### config.mk
export PLATFORM = asap7
export DESIGN_NAME = decode_stage
export DESIGN_NICKNAME = d
export VERILOG_FILES = /design/src/rtl/decode_stage.sv
export SDC_FILE = /design/constraint.sdc
export NUM_CORES = 1
export LEC_CHECK = 0
export BUFFER_PORTS_ARGS = -buffer_cell BUFx2_ASAP7_75t_R
export CAP_MARGIN = 20
export CORE_MARGIN = 1.2
export CORE_UTILIZATION = 30
export CORNER = BC
export DETAILED_ROUTE_END_ITERATION = 10
export GPL_ROUTABILITY_DRIVEN = 0
export PLACE_DENSITY = 0.58
export RECOVER_POWER = 50
export SKIP_LAST_GASP = 1
export SLEW_MARGIN = 20
export SYNTH_ARGS = -nofsm -noshare
export SYNTH_HDL_FRONTEND = slang
export SYNTH_SLANG_ARGS = --single-unit
export TNS_END_PERCENT = 30
### constraint.sdc
# times in ps, capacitances in fF
create_clock -name clk -period 280 [get_ports clk]
set_clock_uncertainty 10 [all_clocks]
set_input_delay 56 -clock clk [delete_from_list [all_inputs] [get_ports clk]]
set_output_delay 56 -clock clk [all_outputs]
set_load 2 [all_outputs]
### src/rtl/decode_stage.sv
// Decode stage: instruction field decode, load-use hazard stall, writeback bypass
// and the ID/EX pipeline register with backpressure, bubble and flush handling.
module decode_stage #(
    parameter int WIDTH             = 16,
    parameter int LOG_NUM_REGISTERS = 3
) (
    input  logic                         clk,
    input  logic                         reset,
    input  logic                         if_valid,
    input  logic [15:0]                  if_instr,
    output logic                         if_ready,
    output logic [LOG_NUM_REGISTERS-1:0] rf_ra,
    output logic [LOG_NUM_REGISTERS-1:0] rf_rb,
    input  logic [WIDTH-1:0]             rf_a,
    input  logic [WIDTH-1:0]             rf_b,
    input  logic                         wb_we,
    input  logic [LOG_NUM_REGISTERS-1:0] wb_addr,
    input  logic [WIDTH-1:0]             wb_data,
    input  logic                         ex_load_pending,
    input  logic [LOG_NUM_REGISTERS-1:0] ex_load_rd,
    input  logic                         ex_ready,
    input  logic                         flush,
    output logic                         id_valid,
    output logic [3:0]                   id_op,
    output logic [LOG_NUM_REGISTERS-1:0] id_rd,
    output logic                         id_we,
    output logic [WIDTH-1:0]             id_opa,
    output logic [WIDTH-1:0]             id_opb,
    output logic [15:0]                  stall_cnt
);
    localparam int L = LOG_NUM_REGISTERS;

    logic [3:0]       op;
    logic [L-1:0]     rd, ra, rb;
    logic [5:0]       imm6;
    logic             uses_ra, uses_rb, writes;
    logic             hazard, capture;
    logic [WIDTH-1:0] opa_next, opb_reg, opb_next;

    assign op   = if_instr[15:12];
    assign rd   = L'(if_instr[11:9]);
    assign ra   = L'(if_instr[8:6]);
    assign rb   = L'(if_instr[5:3]);
    assign imm6 = if_instr[5:0];

    assign rf_ra = ra;
    assign rf_rb = rb;

    // op 0 is a NOP; op[3] selects the sign-extended immediate instead of rb
    assign uses_ra = (op != 4'h0);
    assign uses_rb = (op != 4'h0) && !op[3];
    assign writes  = (op != 4'h0) && (op != 4'h7);

    assign hazard = if_valid && ex_load_pending &&
                    ((uses_ra && ex_load_rd == ra) || (uses_rb && ex_load_rd == rb));

    assign if_ready = flush || ((!id_valid || ex_ready) && !hazard);
    assign capture  = !flush && if_valid && if_ready;

    assign opa_next = (wb_we && wb_addr == ra) ? wb_data : rf_a;
    assign opb_reg  = (wb_we && wb_addr == rb) ? wb_data : rf_b;
    assign opb_next = op[3] ? WIDTH'($signed(imm6)) : opb_reg;

    always_ff @(posedge clk or negedge reset) begin
        if (!reset) begin
            id_valid  <= 1'b0;
            id_we     <= 1'b0;
            id_op     <= '0;
            id_rd     <= '0;
            id_opa    <= '0;
            id_opb    <= '0;
            stall_cnt <= '0;
        end else begin
            if (flush) begin
                id_valid <= 1'b0;
                id_we    <= 1'b0;
            end else if (capture) begin
                id_valid <= 1'b1;
                id_op    <= op;
                id_rd    <= rd;
                id_opa   <= opa_next;
                id_opb   <= opb_next;
                id_we    <= writes;
            end else if (id_valid && ex_ready) begin
                // consumed downstream with nothing new: drop to a bubble, keep data
                id_valid <= 1'b0;
                id_we    <= 1'b0;
            end

            if (hazard && !flush && stall_cnt != 16'hFFFF)
                stall_cnt <= stall_cnt + 16'd1;
        end
    end
endmodule
### asap7_excerpts/config.mk
# Some lines of asap7/config.mk
# The design's config.mk overrides what is set with ?=.
export DONT_USE_CELLS          = *x1p*_ASAP7* *xp*_ASAP7*
export DONT_USE_CELLS          += SDF* ICG*
export PLACE_DENSITY ?= 0.60
export MIN_ROUTING_LAYER       ?= M2
export MIN_CLK_ROUTING_LAYER   ?= M4
export MAX_ROUTING_LAYER       ?= M7
### asap7_excerpts/tech.lef
# Some lines of asap7/lef/asap7_tech_1x_201209.lef
LAYER M1
  TYPE ROUTING ;
  DIRECTION VERTICAL ;
  PITCH 0.036 ;
  WIDTH 0.018 ;
END M1
LAYER M2
  TYPE ROUTING ;
  DIRECTION HORIZONTAL ;
  WIDTH 0.018 ;
  PITCH 0.045 0.036 ;
END M2
LAYER M3
  TYPE ROUTING ;
  DIRECTION VERTICAL ;
  PITCH 0.036 ;
  WIDTH 0.018 ;
END M3
LAYER M4
  TYPE ROUTING ;
  DIRECTION HORIZONTAL ;
  PITCH 0.048 ;
  WIDTH 0.024 ;
END M4
LAYER M5
  TYPE ROUTING ;
  DIRECTION VERTICAL ;
  PITCH 0.048 ;
  WIDTH 0.024 ;
END M5
LAYER M6
  TYPE ROUTING ;
  DIRECTION HORIZONTAL ;
  PITCH 0.064 ;
  WIDTH 0.032 ;
END M6
LAYER M7
  TYPE ROUTING ;
  DIRECTION VERTICAL ;
  PITCH 0.064 ;
  WIDTH 0.032 ;
  TYPE ROUTING ;
  DIRECTION VERTICAL ;
END M7
# Some lines of asap7/lef/asap7sc7p5t_28_R_1x_220121a.lef
SITE asap7sc7p5t
  CLASS CORE ;
  SIZE 0.054 BY 0.270 ;
END asap7sc7p5t
### asap7_excerpts/setRC.tcl
# Some lines of asap7/setRC.tcl
# Resistance in kohm and capacitance in fF, per um of wire. Final timing uses extracted values instead.
set_layer_rc -layer M2 -resistance 4.62311E-02 -capacitance 1.84542E-01
set_layer_rc -layer M3 -resistance 3.63251E-02 -capacitance 1.53955E-01
set_layer_rc -layer M4 -resistance 2.03083E-02 -capacitance 1.89434E-01
set_layer_rc -layer M5 -resistance 1.93005E-02 -capacitance 1.71593E-01
set_layer_rc -layer M6 -resistance 1.18619E-02 -capacitance 1.76146E-01
set_layer_rc -layer M7 -resistance 1.25311E-02 -capacitance 1.47030E-01
set_wire_rc -signal -resistance 3.23151E-02 -capacitance 1.73323E-01
set_wire_rc -clock -resistance 5.13971E-02 -capacitance 1.44549E-01
### asap7_excerpts/cells.lib
/* An excerpt, not the whole library; the values are those that the flow read. It holds, for a
   selection of cell families, the type with the most total area after synthesis of run 1. It also
   covers part of the worst setup path after layout of run 1. Delay tables are given for some arcs
   of that path, cut to the rows and columns near its slews and loads. Further tables are examples,
   with their first few index points only. Units and nominal conditions, the same in each file, are
   given once. Other cells, attributes and tables are omitted. */
/* asap7/lib/NLDM/asap7sc7p5t_INVBUF_RVT_FF_nldm_220122.lib.gz */
library (asap7sc7p5t_INVBUF_RVT_FF_nldm_211120) {
  delay_model : table_lookup;
  capacitive_load_unit (1,ff);
  leakage_power_unit : "1pW";
  time_unit : "1ps";
  voltage_unit : "1V";
  nom_temperature : 0;
  nom_voltage : 0.77;
  operating_conditions (PVT_0P77V_0C) {
    process : 1;
    temperature : 0;
    voltage : 0.77;
  }
  lu_table_template (delay_template_7x7_x1) {
    variable_1 : input_net_transition;
    variable_2 : total_output_net_capacitance;
  }
  cell (BUFx2_ASAP7_75t_R) {
    area : 0.0729;
    pin (Y) {
      direction : output;
      function : "A";
      timing () {
        related_pin : "A";
        timing_sense : positive_unate;
        timing_type : combinational;
        cell_rise (delay_template_7x7_x1) {
          index_1 ("5, 10, 20");
          index_2 ("2.88, 5.76, 11.52");
          values ( \
            "15.1458, 19.2469, 27.0069", \
            "16.6819, 20.7855, 28.5441", \
            "19.4002, 23.4934, 31.2509" \
          );
        }
        cell_fall (delay_template_7x7_x1) {
          index_1 ("5, 10, 20");
          index_2 ("1.44, 2.88, 5.76");
          values ( \
            "13.3951, 15.6055, 19.421", \
            "15.033, 17.2451, 21.0313", \
            "18.1586, 20.3794, 24.1683" \
          );
        }
      }
    }
    pin (A) {
      direction : input;
      capacitance : 0.577042;
      rise_capacitance : 0.577042;
      fall_capacitance : 0.576706;
    }
  }
  cell (INVx1_ASAP7_75t_R) {
    area : 0.04374;
    leakage_power () {
      value : 32.6162;
    }
    pin (Y) {
      direction : output;
      function : "!A";
    }
    pin (A) {
      direction : input;
      capacitance : 0.683716;
      rise_capacitance : 0.683678;
      fall_capacitance : 0.683716;
    }
  }
}
/* asap7/lib/NLDM/asap7sc7p5t_OA_RVT_FF_nldm_211120.lib.gz */
library (asap7sc7p5t_OA_RVT_FF_nldm_211120) {
  lu_table_template (delay_template_7x7_x1) {
    variable_1 : input_net_transition;
    variable_2 : total_output_net_capacitance;
  }
  cell (OAI21x1_ASAP7_75t_R) {
    area : 0.11664;
    pin (Y) {
      direction : output;
      function : "(!A1 * !A2) + (!B)";
      timing () {
        related_pin : "A2";
        timing_sense : negative_unate;
        timing_type : combinational;
        cell_fall (delay_template_7x7_x1) {
          index_1 ("5, 10, 20");
          index_2 ("2.88, 5.76");
          values ( \
            "10.5357, 16.291", \
            "11.5487, 17.3292", \
            "13.3661, 19.3591" \
          );
        }
      }
    }
    pin (A1) {
      direction : input;
      capacitance : 1.23921;
      rise_capacitance : 1.23921;
      fall_capacitance : 1.22492;
    }
    pin (A2) {
      direction : input;
      capacitance : 1.07892;
      rise_capacitance : 1.07761;
      fall_capacitance : 1.07892;
    }
    pin (B) {
      direction : input;
      capacitance : 1.37889;
      rise_capacitance : 1.37827;
      fall_capacitance : 1.37889;
    }
  }
}
/* asap7/lib/NLDM/asap7sc7p5t_SIMPLE_RVT_FF_nldm_211120.lib.gz */
library (asap7sc7p5t_SIMPLE_RVT_FF_nldm_250407) {
  lu_table_template (delay_template_7x7) {
    variable_1 : input_net_transition;
    variable_2 : total_output_net_capacitance;
  }
  power_lut_template (power_template_7x7) {
    variable_1 : input_transition_time;
    variable_2 : total_output_net_capacitance;
  }
  cell (AND2x2_ASAP7_75t_R) {
    area : 0.08748;
    pin (Y) {
      direction : output;
      function : "(A * B)";
      timing () {
        related_pin : "A";
        timing_sense : positive_unate;
        timing_type : combinational;
        cell_fall (delay_template_7x7) {
          index_1 ("10, 20, 40");
          index_2 ("1.44, 2.88, 5.76");
          values ( \
            "16.4898, 18.7461, 22.5859", \
            "19.8157, 22.0731, 25.917", \
            "25.0816, 27.4386, 31.3662" \
          );
        }
      }
    }
    pin (A) {
      direction : input;
      capacitance : 0.565527;
      rise_capacitance : 0.565527;
      fall_capacitance : 0.554236;
    }
    pin (B) {
      direction : input;
      capacitance : 0.577011;
      rise_capacitance : 0.576139;
      fall_capacitance : 0.577011;
    }
  }
  cell (AND4x1_ASAP7_75t_R) {
    area : 0.10206;
    cell_leakage_power : 60.849;
    leakage_power () {
      value : 60.849;
    }
    pin (Y) {
      direction : output;
      function : "(A * B * C * D)";
      timing () {
        related_pin : "B";
        timing_sense : positive_unate;
        timing_type : combinational;
        cell_rise (delay_template_7x7) {
          index_1 ("5, 10");
          index_2 ("0.72, 1.44, 2.88");
          values ( \
            "20.3351, 23.2283, 28.0631", \
            "21.2481, 24.134, 28.9659" \
          );
        }
      }
      internal_power () {
        related_pin : "D";
        rise_power (power_template_7x7) {
          index_1 ("5, 10, 20");
          index_2 ("0.72, 1.44");
          values ( \
            "0.358386, 0.365175", \
            "0.349175, 0.355834", \
            "0.339403, 0.345154" \
          );
        }
      }
    }
    pin (A) {
      direction : input;
      capacitance : 0.65759;
      rise_capacitance : 0.656388;
      fall_capacitance : 0.65759;
    }
    pin (B) {
      direction : input;
      capacitance : 0.613859;
      rise_capacitance : 0.613859;
      fall_capacitance : 0.603316;
    }
    pin (C) {
      direction : input;
      capacitance : 0.612111;
      rise_capacitance : 0.612111;
      fall_capacitance : 0.600632;
    }
    pin (D) {
      direction : input;
      capacitance : 0.630056;
      rise_capacitance : 0.630056;
      fall_capacitance : 0.617848;
    }
  }
  cell (NAND2x1_ASAP7_75t_R) {
    area : 0.08748;
    cell_leakage_power : 73.0228;
    leakage_power () {
      value : 73.0228;
    }
    pin (Y) {
      direction : output;
      function : "(!A) + (!B)";
    }
    pin (A) {
      direction : input;
      capacitance : 1.07898;
      rise_capacitance : 1.07898;
      fall_capacitance : 1.04531;
    }
    pin (B) {
      direction : input;
      capacitance : 1.08055;
      rise_capacitance : 1.07894;
      fall_capacitance : 1.08055;
    }
  }
  cell (XNOR2x2_ASAP7_75t_R) {
    area : 0.16038;
    pin (Y) {
      direction : output;
      function : "(A * B) + (!A * !B)";
      timing () {
        related_pin : "A";
        timing_sense : non_unate;
        timing_type : combinational;
        cell_rise (delay_template_7x7) {
          index_1 ("20, 40");
          index_2 ("1.44, 2.88, 5.76");
          values ( \
            "23.9129, 26.1828, 30.26", \
            "26.8231, 29.0927, 33.1683" \
          );
        }
      }
    }
    pin (A) {
      direction : input;
      capacitance : 1.08224;
      rise_capacitance : 1.07583;
      fall_capacitance : 1.08224;
    }
    pin (B) {
      direction : input;
      capacitance : 1.01434;
      rise_capacitance : 1.01434;
      fall_capacitance : 0.918217;
    }
  }
}
/* asap7/lib/NLDM/asap7sc7p5t_SEQ_RVT_FF_nldm_220123.lib */
library (asap7sc7p5t_SEQ_RVT_FF_nldm_220123) {
  power_lut_template (passive_power_template_7x1) {
    variable_1 : input_transition_time;
  }
  cell (DFFASRHQNx1_ASAP7_75t_R) {
    area : 0.37908;
    leakage_power () {
      value : 190.671;
    }
    pin (QN) {
      direction : output;
      function : "IQN";
    }
    pin (CLK) {
      direction : input;
      capacitance : 0.503152;
      rise_capacitance : 0.503152;
      fall_capacitance : 0.502958;
      internal_power () {
        when : "(!D * !RESETN * !SETN * !QN)";
        rise_power (passive_power_template_7x1) {
          index_1 ("5, 10, 20");
          values ( \
            "0.3345, 0.32966, 0.324972" \
          );
        }
      }
    }
    pin (D) {
      direction : input;
      capacitance : 0.623429;
      rise_capacitance : 0.623429;
      fall_capacitance : 0.620511;
    }
    pin (RESETN) {
      direction : input;
      capacitance : 0.802909;
      rise_capacitance : 0.802909;
      fall_capacitance : 0.800303;
    }
    pin (SETN) {
      direction : input;
      capacitance : 1.16446;
      rise_capacitance : 1.16211;
      fall_capacitance : 1.16446;
    }
    ff (IQN,IQNN) {
      clear : "!SETN";
      clocked_on : "CLK";
      next_state : "!D";
      preset : "!RESETN";
    }
  }
}
[Word-level counts from Yosys, hierarchy flattened]
Cells that the tools add are included.
Storage, ports and cells
  flip-flop bits (word level): 57
  latch bits: 0
  RAM bits: 0
  bits in read-only memories: 0
  bits of input ports: 77
  memories: 0
Cells by class
  add/sub/neg operators: 1
  multiply operators: 0
  divide/modulo/power cells: 0
  $lt $le $gt $ge: 0
  equality and inequality tests: 6
  shift-type cells: 0
  mux-type cells: 8
  bitwise logic cells: 1
  reduce and logical (&&, ||, !) cells: 24
Operators with widths (number)
  $mux 16: 3
  $add 16x1->16 const B: 1
  $ne 16x16->1 const B: 1
  $logic_and 1x1->1: 14
  $eq 3x3->1: 4
  $mux 1: 5
  $logic_not 1->1: 4
  $ne 4x3->1 const B: 1
  $reduce_bool 4->1: 1
  $logic_or 1x1->1: 3
  $reduce_bool 3->1: 1
  $reduce_and 2->1: 1
  $not 1->1: 1

[Logic depth before layout (Yosys ltp)]
Gate-level depths: netlist of run 1.
  word-level depth: 11
  mapped depth: 8
  depth with buffers taken out: 5

[Worst setup path after synthesis of run 1]
Ideal clock, no wire load.
  path type: input to output
  start: input port if_instr[15]
  end: output port if_ready
  data arrival time: 183.8 ps
  setup slack: 30.2 ps
  stages on the path: 7
  cells stage by stage: BUFx3 INVx4 AND4x1 OAI21x1 BUFx4f BUFx2 AND2x2
On the way
  longest elaborated chain between the ends: 8
  elaborated cells on any way between the ends: 10
  those cells by class: reduce/logical (10)
RTL lines
  start, declared: line 10  | input logic [15:0] if_instr,
  $reduce_bool 4->1 / $logic_not 1->1 (equally long branches): line 50, 51
  $logic_and 1x1->1: line 51  | assign uses_rb = (op != 4'h0) && !op[3];
  $logic_and 1x1->1: line 55  | ((uses_ra && ex_load_rd == ra) || (uses_rb && ex_load_rd == rb));
  $logic_or 1x1->1 (*): line 55
  $logic_and 1x1->1 (*): line 54  | assign hazard = if_valid && ex_load_pending &&
  $logic_not 1->1 (*): line 57  | assign if_ready = flush || ((!id_valid || ex_ready) && !hazard);
  $logic_and 1x1->1 (*): line 57
  $logic_or 1x1->1 (*): line 57
  end, declared: line 11  | output logic if_ready,
Every way passes the cells marked *; elsewhere a longest branch is shown, timed or not.

[Worst setup path after layout of run 1]
  start: input port if_instr[3]
  end: output port if_ready
On the way
  longest elaborated chain between the ends: 7
RTL lines (line)
  $eq 3x3->1: 55
  $logic_and 1x1->1: 55
  $logic_or 1x1->1: 55
  $logic_and 1x1->1: 54
  $logic_not 1->1: 57
  $logic_and 1x1->1: 57
  $logic_or 1x1->1: 57
No other way between the ends.

[Cells and area after synthesis of run 1, for the excerpt's cell types]
Cells by type
  DFFASRHQNx1: number 57, total area 21.608 um^2
  AND4x1: number 31, total area 3.164 um^2
  NAND2x1: number 35, total area 3.062 um^2
  INVx1: number 61, total area 2.668 um^2
  XNOR2x2: number 16, total area 2.566 um^2
  BUFx2: number 28, total area 2.041 um^2
  OAI21x1: number 8, total area 0.933 um^2
  AND2x2: number 8, total area 0.700 um^2
  other types (20): number 139, total area 15.440 um^2
  all cells: number 383, total area 52.182 um^2

[Cell delays on the worst setup path of the routed design of run 1]
With extracted wires. A load is pins plus wire; the timer also models wire resistance, so a delay can differ from the table's value at that load.
Launch
  path type: input to output
  arrival at the input port: 56.0 ps
Arcs
  BUFx2: timing arc A -> Y, edge in and out rise -> rise, input wire delay 0.1 ps, input transition 0.2 ps, fanout 5, output load 5.98 fF, arc delay 17.6 ps, arrival at the output 73.7 ps
  XNOR2x2: timing arc A -> Y, edge in and out rise -> rise, input wire delay 1.2 ps, input transition 21.8 ps, fanout 1, output load 0.77 fF, arc delay 23.1 ps, arrival at the output 98.0 ps
  AND4x1: timing arc B -> Y, edge in and out rise -> rise, input wire delay 0.1 ps, input transition 7.0 ps, fanout 1, output load 1.66 fF, arc delay 24.2 ps, arrival at the output 122.3 ps
  OAI21x1: timing arc A2 -> Y, edge in and out rise -> fall, input wire delay 0.4 ps, input transition 16.3 ps, fanout 5, output load 3.98 fF, arc delay 14.8 ps, arrival at the output 137.5 ps
  AND2x2: timing arc A -> Y, edge in and out fall -> fall, input wire delay 0.2 ps, input transition 23.8 ps, fanout 1, output load 1.19 fF, arc delay 20.4 ps, arrival at the output 158.0 ps
  BUFx2: timing arc A -> Y, edge in and out fall -> fall, input wire delay 0.2 ps, input transition 7.0 ps, fanout 1, output load 2.21 fF, arc delay 15.1 ps, arrival at the output 173.4 ps
At the end point
  data arrival time: 173.6 ps
  data required time: 214.0 ps
  setup slack: 40.4 ps

==> results.md, run 1 <==
* Status: completed
* Post-route minimum period at roughly 240 ps
* Post-route DRC at 0
* Slowest stage delay, CP at 24 ps
* IO Count at 141
* CP most frequent cell: BUFx2
* Post-Route WL at 1.40 mm
* Critical path fanouts, max at 5
* First-pass GRT wire length at 2.16 mm
* Row count at 48
* Fmax at 4170 MHz
* FILL cells at ~920
* Vias/cell at 6.36
* Top-count cell post-synth: INVx1
* CTS tree: built
* Die height at 15.6 um
* RSZ-0062 raised after global routing: no
* Worst Path Buf+Inv at 2
* Total power after layout at 877 uW
* Register area share after synthesis at 0.414
* Cells after synthesis at 383
* DR WL/cell at ~2.1 um
* HPWL after detailed placement at 1.11 mm
* Average size of a mapped cell at between 0.1 and 0.15 um2
* Max-Cap Viols at 0
* Synth area leader: DFFASRHQNx1
* Syn Std Cell Area at 52.2 um2
* Main synth FF type: DFFASRHQNx1
* Die area at 243 um2
* Setup slack after layout at about 40 ps
* FF+latch count, synth at 57
* Effective utilization at floorplan at 0.307
* Postcts setup bufs at 0
* DRT iter0 DRCs at 94
* # setup viols final at 0
* Largest net degree at the start of global routing at 32
* Fin Hold WS at around 13 ps
* Setup TNS Final at 0 ps
* Rel. slew slack at 0.663
* Worst path cell trace: BUFx2 > XNOR2x2 > AND4x1 > OAI21x1 > AND2x2 > BUFx2
* Element type at the critical path start: input port
* Die X at 15.6 um
* Crit end category: output port
* CTS Buffer Depth at 2
* CP top delay family: simple AND/OR/NAND/NOR gates
* Tightest Pin Transition at between 100 and 150 ps
* CTS resizes at 0
* CTS Buf Count at 9
* Clock root cell: BUFx4
* Clock-pin slew on the worst setup and hold paths at around 16 ps
* Final ANT Viol Nets at 0
* Final hold violation count at 0
* Highest-delay cell along the critical path: AND4x1
* Post-synth ARST share at 1.00
* Global route overflow at 0
* Post-synth cell types at 28
* Drt pass-1 iters at 3
* Synth-to-Final Area Change at 30.4%
* Slew Viols, Final at 0
* Peak VDD IR at 0.00286 V
* Pleak at roughly 0.035 uW
* Hold crit path type: input port to flip-flop
* Pre-CTS setup slack at between 20 and 30 ps
* Aggregate global-route resource usage at 0.0699
* Nets at 647
* Share of layout cells above drive strength 1 at 0.370
* Core box area at 170 um2
* Synth top area share at 0.414
* Required @ worst endpoint at 214 ps
* Number of antenna cells inserted at 0
* # hold bufs at CTS at 0
* H-tree Lvls at 3
* Utilization after layout at 0.400
* PortBufs at between 100 and 150
* Clk Latency, worst-skew pair at around 46 ps
* Vias in the first global route at 4079
* Synth area leaders: DFFASRHQNx1 41%, AND4x1 6.1%, NAND2x1 5.9%, INVx1 5.1%, AO21x1 5.0%
* Final period util at 0.856
* Clk sinks at between 50 and 60
* Critical path type: input port to output port
* PwrDens at 12900 mW/mm2
* Vias at 4269
* Worst EP arrival at 174 ps
* Synth top cells by count: 61 x INVx1, 57 x DFFASRHQNx1, 35 x NAND2x1
* YS warnings at 1
[worst paths after layout]
path	from	to	depth (start not counted)	slack, ps
setup / recovery	if_instr[3]	if_ready	6	40
hold / removal	if_instr[1]	id_opb[1]	3	13
setup reg to reg	stall_cnt[1]	stall_cnt[3]	5	46
hold reg to reg	id_opa[12]	id_opa[12]	1	29
max in group asynchronous	reset	id_opb[0]	2	162
min in group asynchronous	reset	id_opb[9]	1	16
[placed cells by master, fill, tap and decap left out]
| master | count |
|---|---|
| AO221x1 | 11 |
| BUFx6f | 3 |
| OR4x2 | 7 |
| OA211x2 | 1 |
| OR3x1 | 11 |
| TIEHIx1 | 57 |
| OA21x2 | 1 |
| AOI21x1 | 16 |
| XNOR2x2 | 16 |
| OR5x1 | 2 |
| BUFx12 | 1 |
| AND3x1 | 22 |
| BUFx3 | 6 |
| BUFx2 | 144 |
| XNOR2x1 | 9 |
| AO21x1 | 30 |
| OR4x1 | 7 |
| XOR2x2 | 6 |
| INVx1 | 61 |
| OR2x2 | 4 |
| DFFASRHQNx1 | 57 |
| OAI21x1 | 8 |
| NAND2x1 | 35 |
| BUFx8 | 1 |
| BUFx4 | 9 |
| INVx4 | 2 |
| NOR3x2 | 1 |
| AND2x2 | 8 |
| AND4x1 | 31 |
| INVx3 | 3 |
| OAI22x1 | 5 |
[cell type report]
type                       count  area [um2]  area share
multi-input combinational    231        25.3       0.372
tap                           96        2.80      0.0411
tie                           57        2.49      0.0366
timing repair buffer         152        11.4       0.167
sequential                    57        21.6       0.318
inverter                      62        2.76      0.0405
clock buffer                  12        1.40      0.0206
clock inverter                 4       0.306     0.00450
[worst register-to-register path: cells and delay by family, from the launching register on]
family,cells,stage delay [ps]
AND/OR/NAND/NOR,4,138
XOR/XNOR,1,21
flip-flops,1,51
[power by group]
part / leakage [uW] / switching, uW / internal, uW / total [uW]
clock: 0.00132 / 123 / 128 / 252
sequential: 0.00655 / 28.8 / 305 / 334
combinational: 0.0272 / 153 / 140 / 292
total: 0.0350 / 305 / 573 / 877
[flip-flops by register name (all words and copies together), names as in the netlist]
| register | flops |
|---|---|
| id_op | 4 |
| id_opa | 16 |
| id_rd | 3 |
| id_we | 1 |
| id_valid | 1 |
| id_opb | 16 |
| stall_cnt | 16 |
[metal layers]
layer | up-vias | track usage | routed length (um)
M4 | 78 | 0.0371 | 165
M7 | - | 0 | 0
M2 | 2304 | 0.151 | 541
M3 | 296 | 0.131 | 625
M6 | 0 | 0 | 0
M5 | 0 | 0.0256 | 65
M1 | 1591 | - | -
[metrics by stage]
stage          std cells  area (um2)
6_report             671        68.0
5_1_grt              671        68.0
4_1_cts              671        68.1
3_5_place_dp         655        66.4
3_3_place_gp         655        66.4
2_1_floorplan        439        54.6
[cell families after synthesis]
family	synth area share
compound gates	0.153
other cells	0.000838
flops	0.414
buf+inv	0.100
simple gates	0.234
xor+xnor	0.0978
Power figures use the tool's default switching activity.
==> run 2: changes to the inputs <==
- CORE_MARGIN: 1.2 -> 1
- REMOVE_ABC_BUFFERS: unset -> 1
==> results.md, run 2 (synthesis gave the netlist of run 1 again) <==
* Storage cell area at 21.6 um2 (unchanged)
* RSZ-0062 raised after global routing: no
* Max-Cap Viols at 0 (unchanged)
* Vias/cell at 6.54 (+2.7%)
* R2R setup slack at 44 ps (-2 ps)
* Aggregate global-route resource usage at 0.0750 (+0.00513)
* Core box area at 170 um2 (unchanged)
* PortBufs at 140 (unchanged)
* Worst reg2reg path depth at 5 (unchanged)
* Post-Route WL at 1.41 mm (+1.2%)
* GR peak layer: M2
* Nets at 647 (unchanged)
* H-tree Lvls at 3 (unchanged)
* Hold path cells at 3 (unchanged)
* Final ANT Viol Nets at 0 (unchanged)
* # hold bufs at CTS at 0 (unchanged)
* Clock root cell: BUFx4
* Worst EP arrival at 172 ps (about the same)
* PwrDens at 13200 mW/mm2 (+2.1%)
* CP most frequent cell: BUFx2
* Rel. slew slack at 0.327 (-0.336)
* R2r startpoint: stall_cnt[2]
* Worst path cell trace: BUFx2 > XNOR2x2 > AND4x1 > OAI21x1 > AND2x2 > BUFx2
* Setup TNS Final at 0 ps (unchanged)
* Post-route DRC at 0 (unchanged)
* Die height at 15.2 um (-2.6%)
* Share of layout cells above drive strength 1 at 0.369 (-0.00110)
* Total power after layout at 896 uW (+2.1%)
* DRT iter0 DRCs at 180 (+91%)
* Required @ worst endpoint at 214 ps (about the same)
* GR Util M2 at 0.161 (+0.0108)
* M4 Use GR at 0.0419 (+0.00486)
* Clk Latency, worst-skew pair at 46 ps (about the same)
* Vias at 4379 (+2.6%)
* Critical path fanouts, max at 5 (unchanged)
* CP top delay family: simple AND/OR/NAND/NOR gates
* Fmax at 4200 MHz (+0.56%)
* Critical path type: input port to output port
* Global route overflow at 0 (unchanged)
* CTS Buffer Depth at 2 (unchanged)
* First-pass GRT wire length at 2.14 mm (-0.79%)
* Status: completed
* Effective utilization at floorplan at 0.307 (unchanged)
* Tightest Pin Transition at 215 ps (+108 ps)
* Vias in the first global route at 4191 (+2.7%)
* Element type at the critical path start: input port
* CTS resizes at 0 (unchanged)
* Biggest regs: id_opa x16, id_opb x16, stall_cnt x16
* Die area at 231 um2 (-5.1%)
* CTS Buf Count at 9 (unchanged)
* Slowest stage delay, CP at 24 ps (about the same)
* Die X at 15.2 um (-2.6%)
* Number of antenna cells inserted at 0 (unchanged)
* Area of the multi-input gates at 25.3 um2 (unchanged)
* HPWL after detailed placement at 1.09 mm (-1.2%)
* Clk sinks at 57 (unchanged)
* Postcts setup bufs at 0 (unchanged)
* Commonest non-fill, non-tap cell in the layout: BUFx2
* Worst R2R End: stall_cnt[3]
* DR WL/cell at 2.11 um (+1.4%)
* Hold Path Origin: if_instr[0]
* Largest net degree at the start of global routing at 58 (+81%)
* Hold crit path type: input port to flip-flop
* Synth-to-Final Area Change at 30.4% (about the same)
* Hold worst-path end: id_opb[0]
* Highest-delay cell along the critical path: AND4x1
* Final hold violation count at 0 (unchanged)
* Drt pass-1 iters at 4 (+1)
* Slew Viols, Final at 0 (unchanged)
* Peak VDD IR at 0.00249 V (-13%)
* IO Count at 141 (unchanged)
* CTS tree: built
* # setup viols final at 0 (unchanged)
* Pleak at 0.0350 uW (about the same)
* Crit end category: output port
* Post-route minimum period at 238 ps (-1.34 ps)
* M3 Resource Use GR at 0.138 (+0.00710)
* Commonest cells after routing, fill and taps aside: 144 x BUFx2, 61 x INVx1, 57 x DFFASRHQNx1, 57 x TIEHIx1, 35 x NAND2x1
* Clock-pin slew on the worst setup and hold paths at 16 ps (about the same)
* Row count at 48 (unchanged)
* FILL cells at 914 (-0.76%)
* Final period util at 0.851 (-0.00477)
* Worst Path Buf+Inv at 2 (unchanged)
[run 2: worst max-delay path by stage]
stage          slack [ps]            to        start  cells past startpoint
2_1_floorplan        -116      id_op[0]  if_instr[5]                      5
3_3_place_gp           30  stall_cnt[3]  if_instr[3]                      7
6_report               42      if_ready  if_instr[4]                      6
4_1_cts                41      if_ready  if_instr[4]                      6
3_5_place_dp           27  stall_cnt[3]  if_instr[4]                      7
5_1_grt                39      if_ready  if_instr[4]                      6
[run 2: cell type report]
cell class / count / share of cell area
clock inverter: 1 / 0.00129
timing repair buffer: 152 / 0.166
multi-input combinational: 231 / 0.372
tap: 96 / 0.0411
tie: 57 / 0.0366
sequential: 57 / 0.317
inverter: 62 / 0.0405
clock buffer: 14 / 0.0257
[run 2: where the power goes]
part / total [uW] / leakage [uW] / switching [uW] / internal [uW]
logic: 292 / 0.0270 / 153 / 139
clock network: 270 / 0.00148 / 115 / 155
registers: 334 / 0.00655 / 29.0 / 305
total: 896 / 0.0350 / 297 / 599
[run 2: routing by layer]
layer / wire length (um) / up-vias
M1: - / 1591
M7: 0 / -
M5: 60 / 0
M4: 189 / 69
M6: 0 / 0
M3: 631 / 329
M2: 532 / 2390
[run 2: through the flow]
stage / instance area [um2] / util / worst slack [ps] / hold WS [ps] / instances
2_1_floorplan: 52.2 / - / -116 / 28.1 / 407
5_1_grt: 68.1 / 0.400 / 38.6 / 10.5 / 670
6_report: 68.1 / 0.400 / 41.7 / 13.0 / 670
3_5_place_dp: 66.3 / 0.390 / 26.6 / 29.5 / 655
3_3_place_gp: 66.3 / 0.390 / 29.8 / 29.3 / 655
4_1_cts: 68.2 / 0.401 / 41.2 / 11.5 / 670
[run 2: tightest hold or removal path, delay by kind of cell]
family,cells,cell delay (ps)
buffers and inverters,1,11
AOI/OAI and AO/OA,2,15
==> run 3: changes to the inputs <==
- ABC_AREA: unset -> 1
- CORE_MARGIN: 1 -> 2
- CORE_UTILIZATION: 30 -> 54
- PLACE_DENSITY: 0.58 -> 0.88
==> results.md, run 3 <==
* Commonest non-fill, non-tap cell in the layout: NAND2x1
* GR peak layer: M3
* Commonest cells after routing, fill and taps aside: 198 x NAND2x1, 142 x BUFx2, 117 x INVx1
* CTS tree: built
* FF+latch count, synth at 57 (unchanged)
* Post-DP Area at 78.3 um2 (+18%)
* Setup slack after layout at 25.2 ps (-16.6 ps)
* Synth top area share at 0.335 (-0.0789)
* Final ANT Viol Nets at 0 (unchanged)
* Critical path type: flip-flop to flip-flop
* Peak VDD IR at 0.00557 V (+120%)
* Syn Std Cell Area at 64.5 um2 (+24%)
* Pre-CTS setup slack at 26.4 ps (-0.159 ps)
* HPWL after detailed placement at 1.21 mm (+11%)
* Worst Path Buf+Inv at 1 (-1)
* Slew Viols, Final at 0 (unchanged)
* Average size of a mapped cell at 0.119 um2 (-13%)
* Total power after layout at 931 uW (+3.9%)
* Main synth FF type: DFFASRHQNx1
* M4 Use GR at 0.0440 (+0.00207)
* PwrDens at 11600 mW/mm2 (-12%)
* FILL cells at 584 (-36%)
* PortBufs at 140 (unchanged)
* Die area at 223 um2 (-3.4%)
* Fmax at 3920 MHz (-6.5%)
* Clock root cell: BUFx4
* Post-synth cell types at 22 (-21%)
* Status: completed
* Slowest stage delay, CP at 54 ps (+30 ps)
* Number of antenna cells inserted at 0 (unchanged)
* Vias/cell at 5.87 (-10%)
* # setup viols final at 0 (unchanged)
* Element type at the critical path start: flip-flop
* Clk Latency, worst-skew pair at 45 ps (about the same)
* Share of layout cells above drive strength 1 at 0.277 (-0.0925)
* CTS Buf Count at 9 (unchanged)
* First-pass GRT wire length at 2.34 mm (+9.2%)
* Global route overflow at 0 (unchanged)
* Aggregate global-route resource usage at 0.0800 (+0.00491)
* Synth area leaders: DFFASRHQNx1 34%, NAND2x1 27%, OAI21x1 8.7%, INVx1 7.9%, XOR2x2 5.2%
* Worst path cell trace: NOR2x1 > NAND2x1 > NOR2x1 > NAND3x1 > NOR2x1 > AOI21x1 > BUFx3 > NAND2x1 > NAND2x1
* CTS Buffer Depth at 2 (unchanged)
* Pleak at 0.0424 uW (+21%)
* Post-route cell area at 80.1 um2 (+18%)
* Post-route DRC at 0 (unchanged)
* Final hold violation count at 0 (unchanged)
* Clk sinks at 57 (unchanged)
* Synth area leader: DFFASRHQNx1
* # hold bufs at CTS at 1 (+1)
* Row count at 39 (-19%)
* Crit end category: flip-flop
* Effective utilization at floorplan at 0.564 (+0.257)
* Post-synth ARST share at 1.00 (unchanged)
* Post-route minimum period at 255 ps (+16.6 ps)
* GR Util M2 at 0.154 (-0.00751)
* Critical path fanouts, max at 12 (+7)
* CTS resizes at 0 (unchanged)
* Worst EP arrival at 276 ps (+103 ps)
* CP top delay family: simple AND/OR/NAND/NOR gates
* Top-count cell post-synth: NAND2x1
* Biggest regs: id_opa x16, id_opb x16, stall_cnt x16
* Final non-filler cell total at 822 (+23%)
* Post-Route WL at 1.47 mm (+3.6%)
* Register area share after synthesis at 0.335 (-0.0789)
* Die X at 14.9 um (-1.7%)
* DR WL/cell at 1.78 um (-16%)
* Required @ worst endpoint at 301 ps (+87 ps)
* Rel. slew slack at 0.307 (-0.0206)
* Highest-delay cell along the critical path: DFFASRHQNx1
* M3 Resource Use GR at 0.158 (+0.0196)
* Vias in the first global route at 4804 (+15%)
* Vias at 4827 (+10%)
* Final period util at 0.910 (+0.0592)
* Drt pass-1 iters at 4 (unchanged)
* Placed cells at 805 (+23%)
* IO Count at 141 (unchanged)
* Tightest Pin Transition at 222 ps (+6.58 ps)
* Postcts setup bufs at 0 (unchanged)
* Hold crit path type: input port to asynchronous set/reset pin
* Largest net degree at the start of global routing at 56 (-3.4%)
* Core box area at 114 um2 (-33%)
* Clock-pin slew on the worst setup and hold paths at 16 ps (about the same)
* Synth top cells by count: 198 x NAND2x1, 117 x INVx1, 57 x DFFASRHQNx1
* Max-Cap Viols at 0 (unchanged)
* YS warnings at 1 (unchanged)
* Synth-to-Final Area Change at 24.3%
* Cells after synthesis at 544 (+42%)
* Nets at 816 (+26%)
* DRT iter0 DRCs at 136 (-24%)
* Die height at 14.9 um (-1.7%)
* H-tree Lvls at 3 (unchanged)
* RSZ-0062 raised after global routing: no
## run 3: path summary, 6_finish.rpt
kind	from	end	slack, ps	cells past startpoint
max in group asynchronous	reset	id_rd[1]	152	3
worst min-delay path	reset	stall_cnt[6]	4	2
worst max register to register	stall_cnt[0]	stall_cnt[6]	25	9
worst max-delay path	stall_cnt[0]	stall_cnt[6]	25	9
min in group clk	if_instr[10]	id_rd[1]	13	3
worst min register to register	id_opb[11]	id_opb[11]	39	3
## run 3: where the power goes
part	switching (uW)	internal (uW)	total, uW	leakage (uW)
Combinational	215	147	362	0.0347
Clock	121	139	260	0.00141
Sequential	20.2	289	309	0.00632
Total	356	575	931	0.0424
## run 3: final cells by class
cell class / instances / area, um2 / share of cell area
multi-input cells: 341 / 35.2 / 0.439
flip-flops and latches: 57 / 21.6 / 0.270
repair buffers: 154 / 11.5 / 0.144
inverters: 119 / 5.23 / 0.0653
tie cells: 57 / 2.49 / 0.0311
well taps: 78 / 2.27 / 0.0284
clock buffers: 12 / 1.50 / 0.0187
clock inverters: 4 / 0.292 / 0.00364
## run 3: per-stage QoR
stage / setup TNS [ps] / hold slack [ps] / util
4_1_cts: 0 / 3.06 / 0.702
6_report: 0 / 3.69 / 0.701
3_3_place_gp: 0 / 38.3 / 0.685
5_1_grt: 0 / 1.16 / 0.701
2_1_floorplan: -887 / 29.1 / -
3_5_place_dp: 0 / 38.4 / 0.685
## run 3: logic make-up after synthesis
kind of cell / Yosys count / synth area share
flip-flops: 57 / 0.335
other: 1 / 0.000678
AND/OR/NAND/NOR: 257 / 0.379
buffers and inverters: 145 / 0.118
AO/OA/AOI/OAI: 60 / 0.108
XOR/XNOR: 24 / 0.0597
## run 3: routing by layer
| metal | routed length (um) | share of wire |
|---|---|---|
| M2 | 448 | 0.31 |
| M3 | 708 | 0.48 |
| M4 | 199 | 0.14 |
| M5 | 108 | 0.074 |
| M6 | 0 | 0 |
| M7 | 0 | 0 |
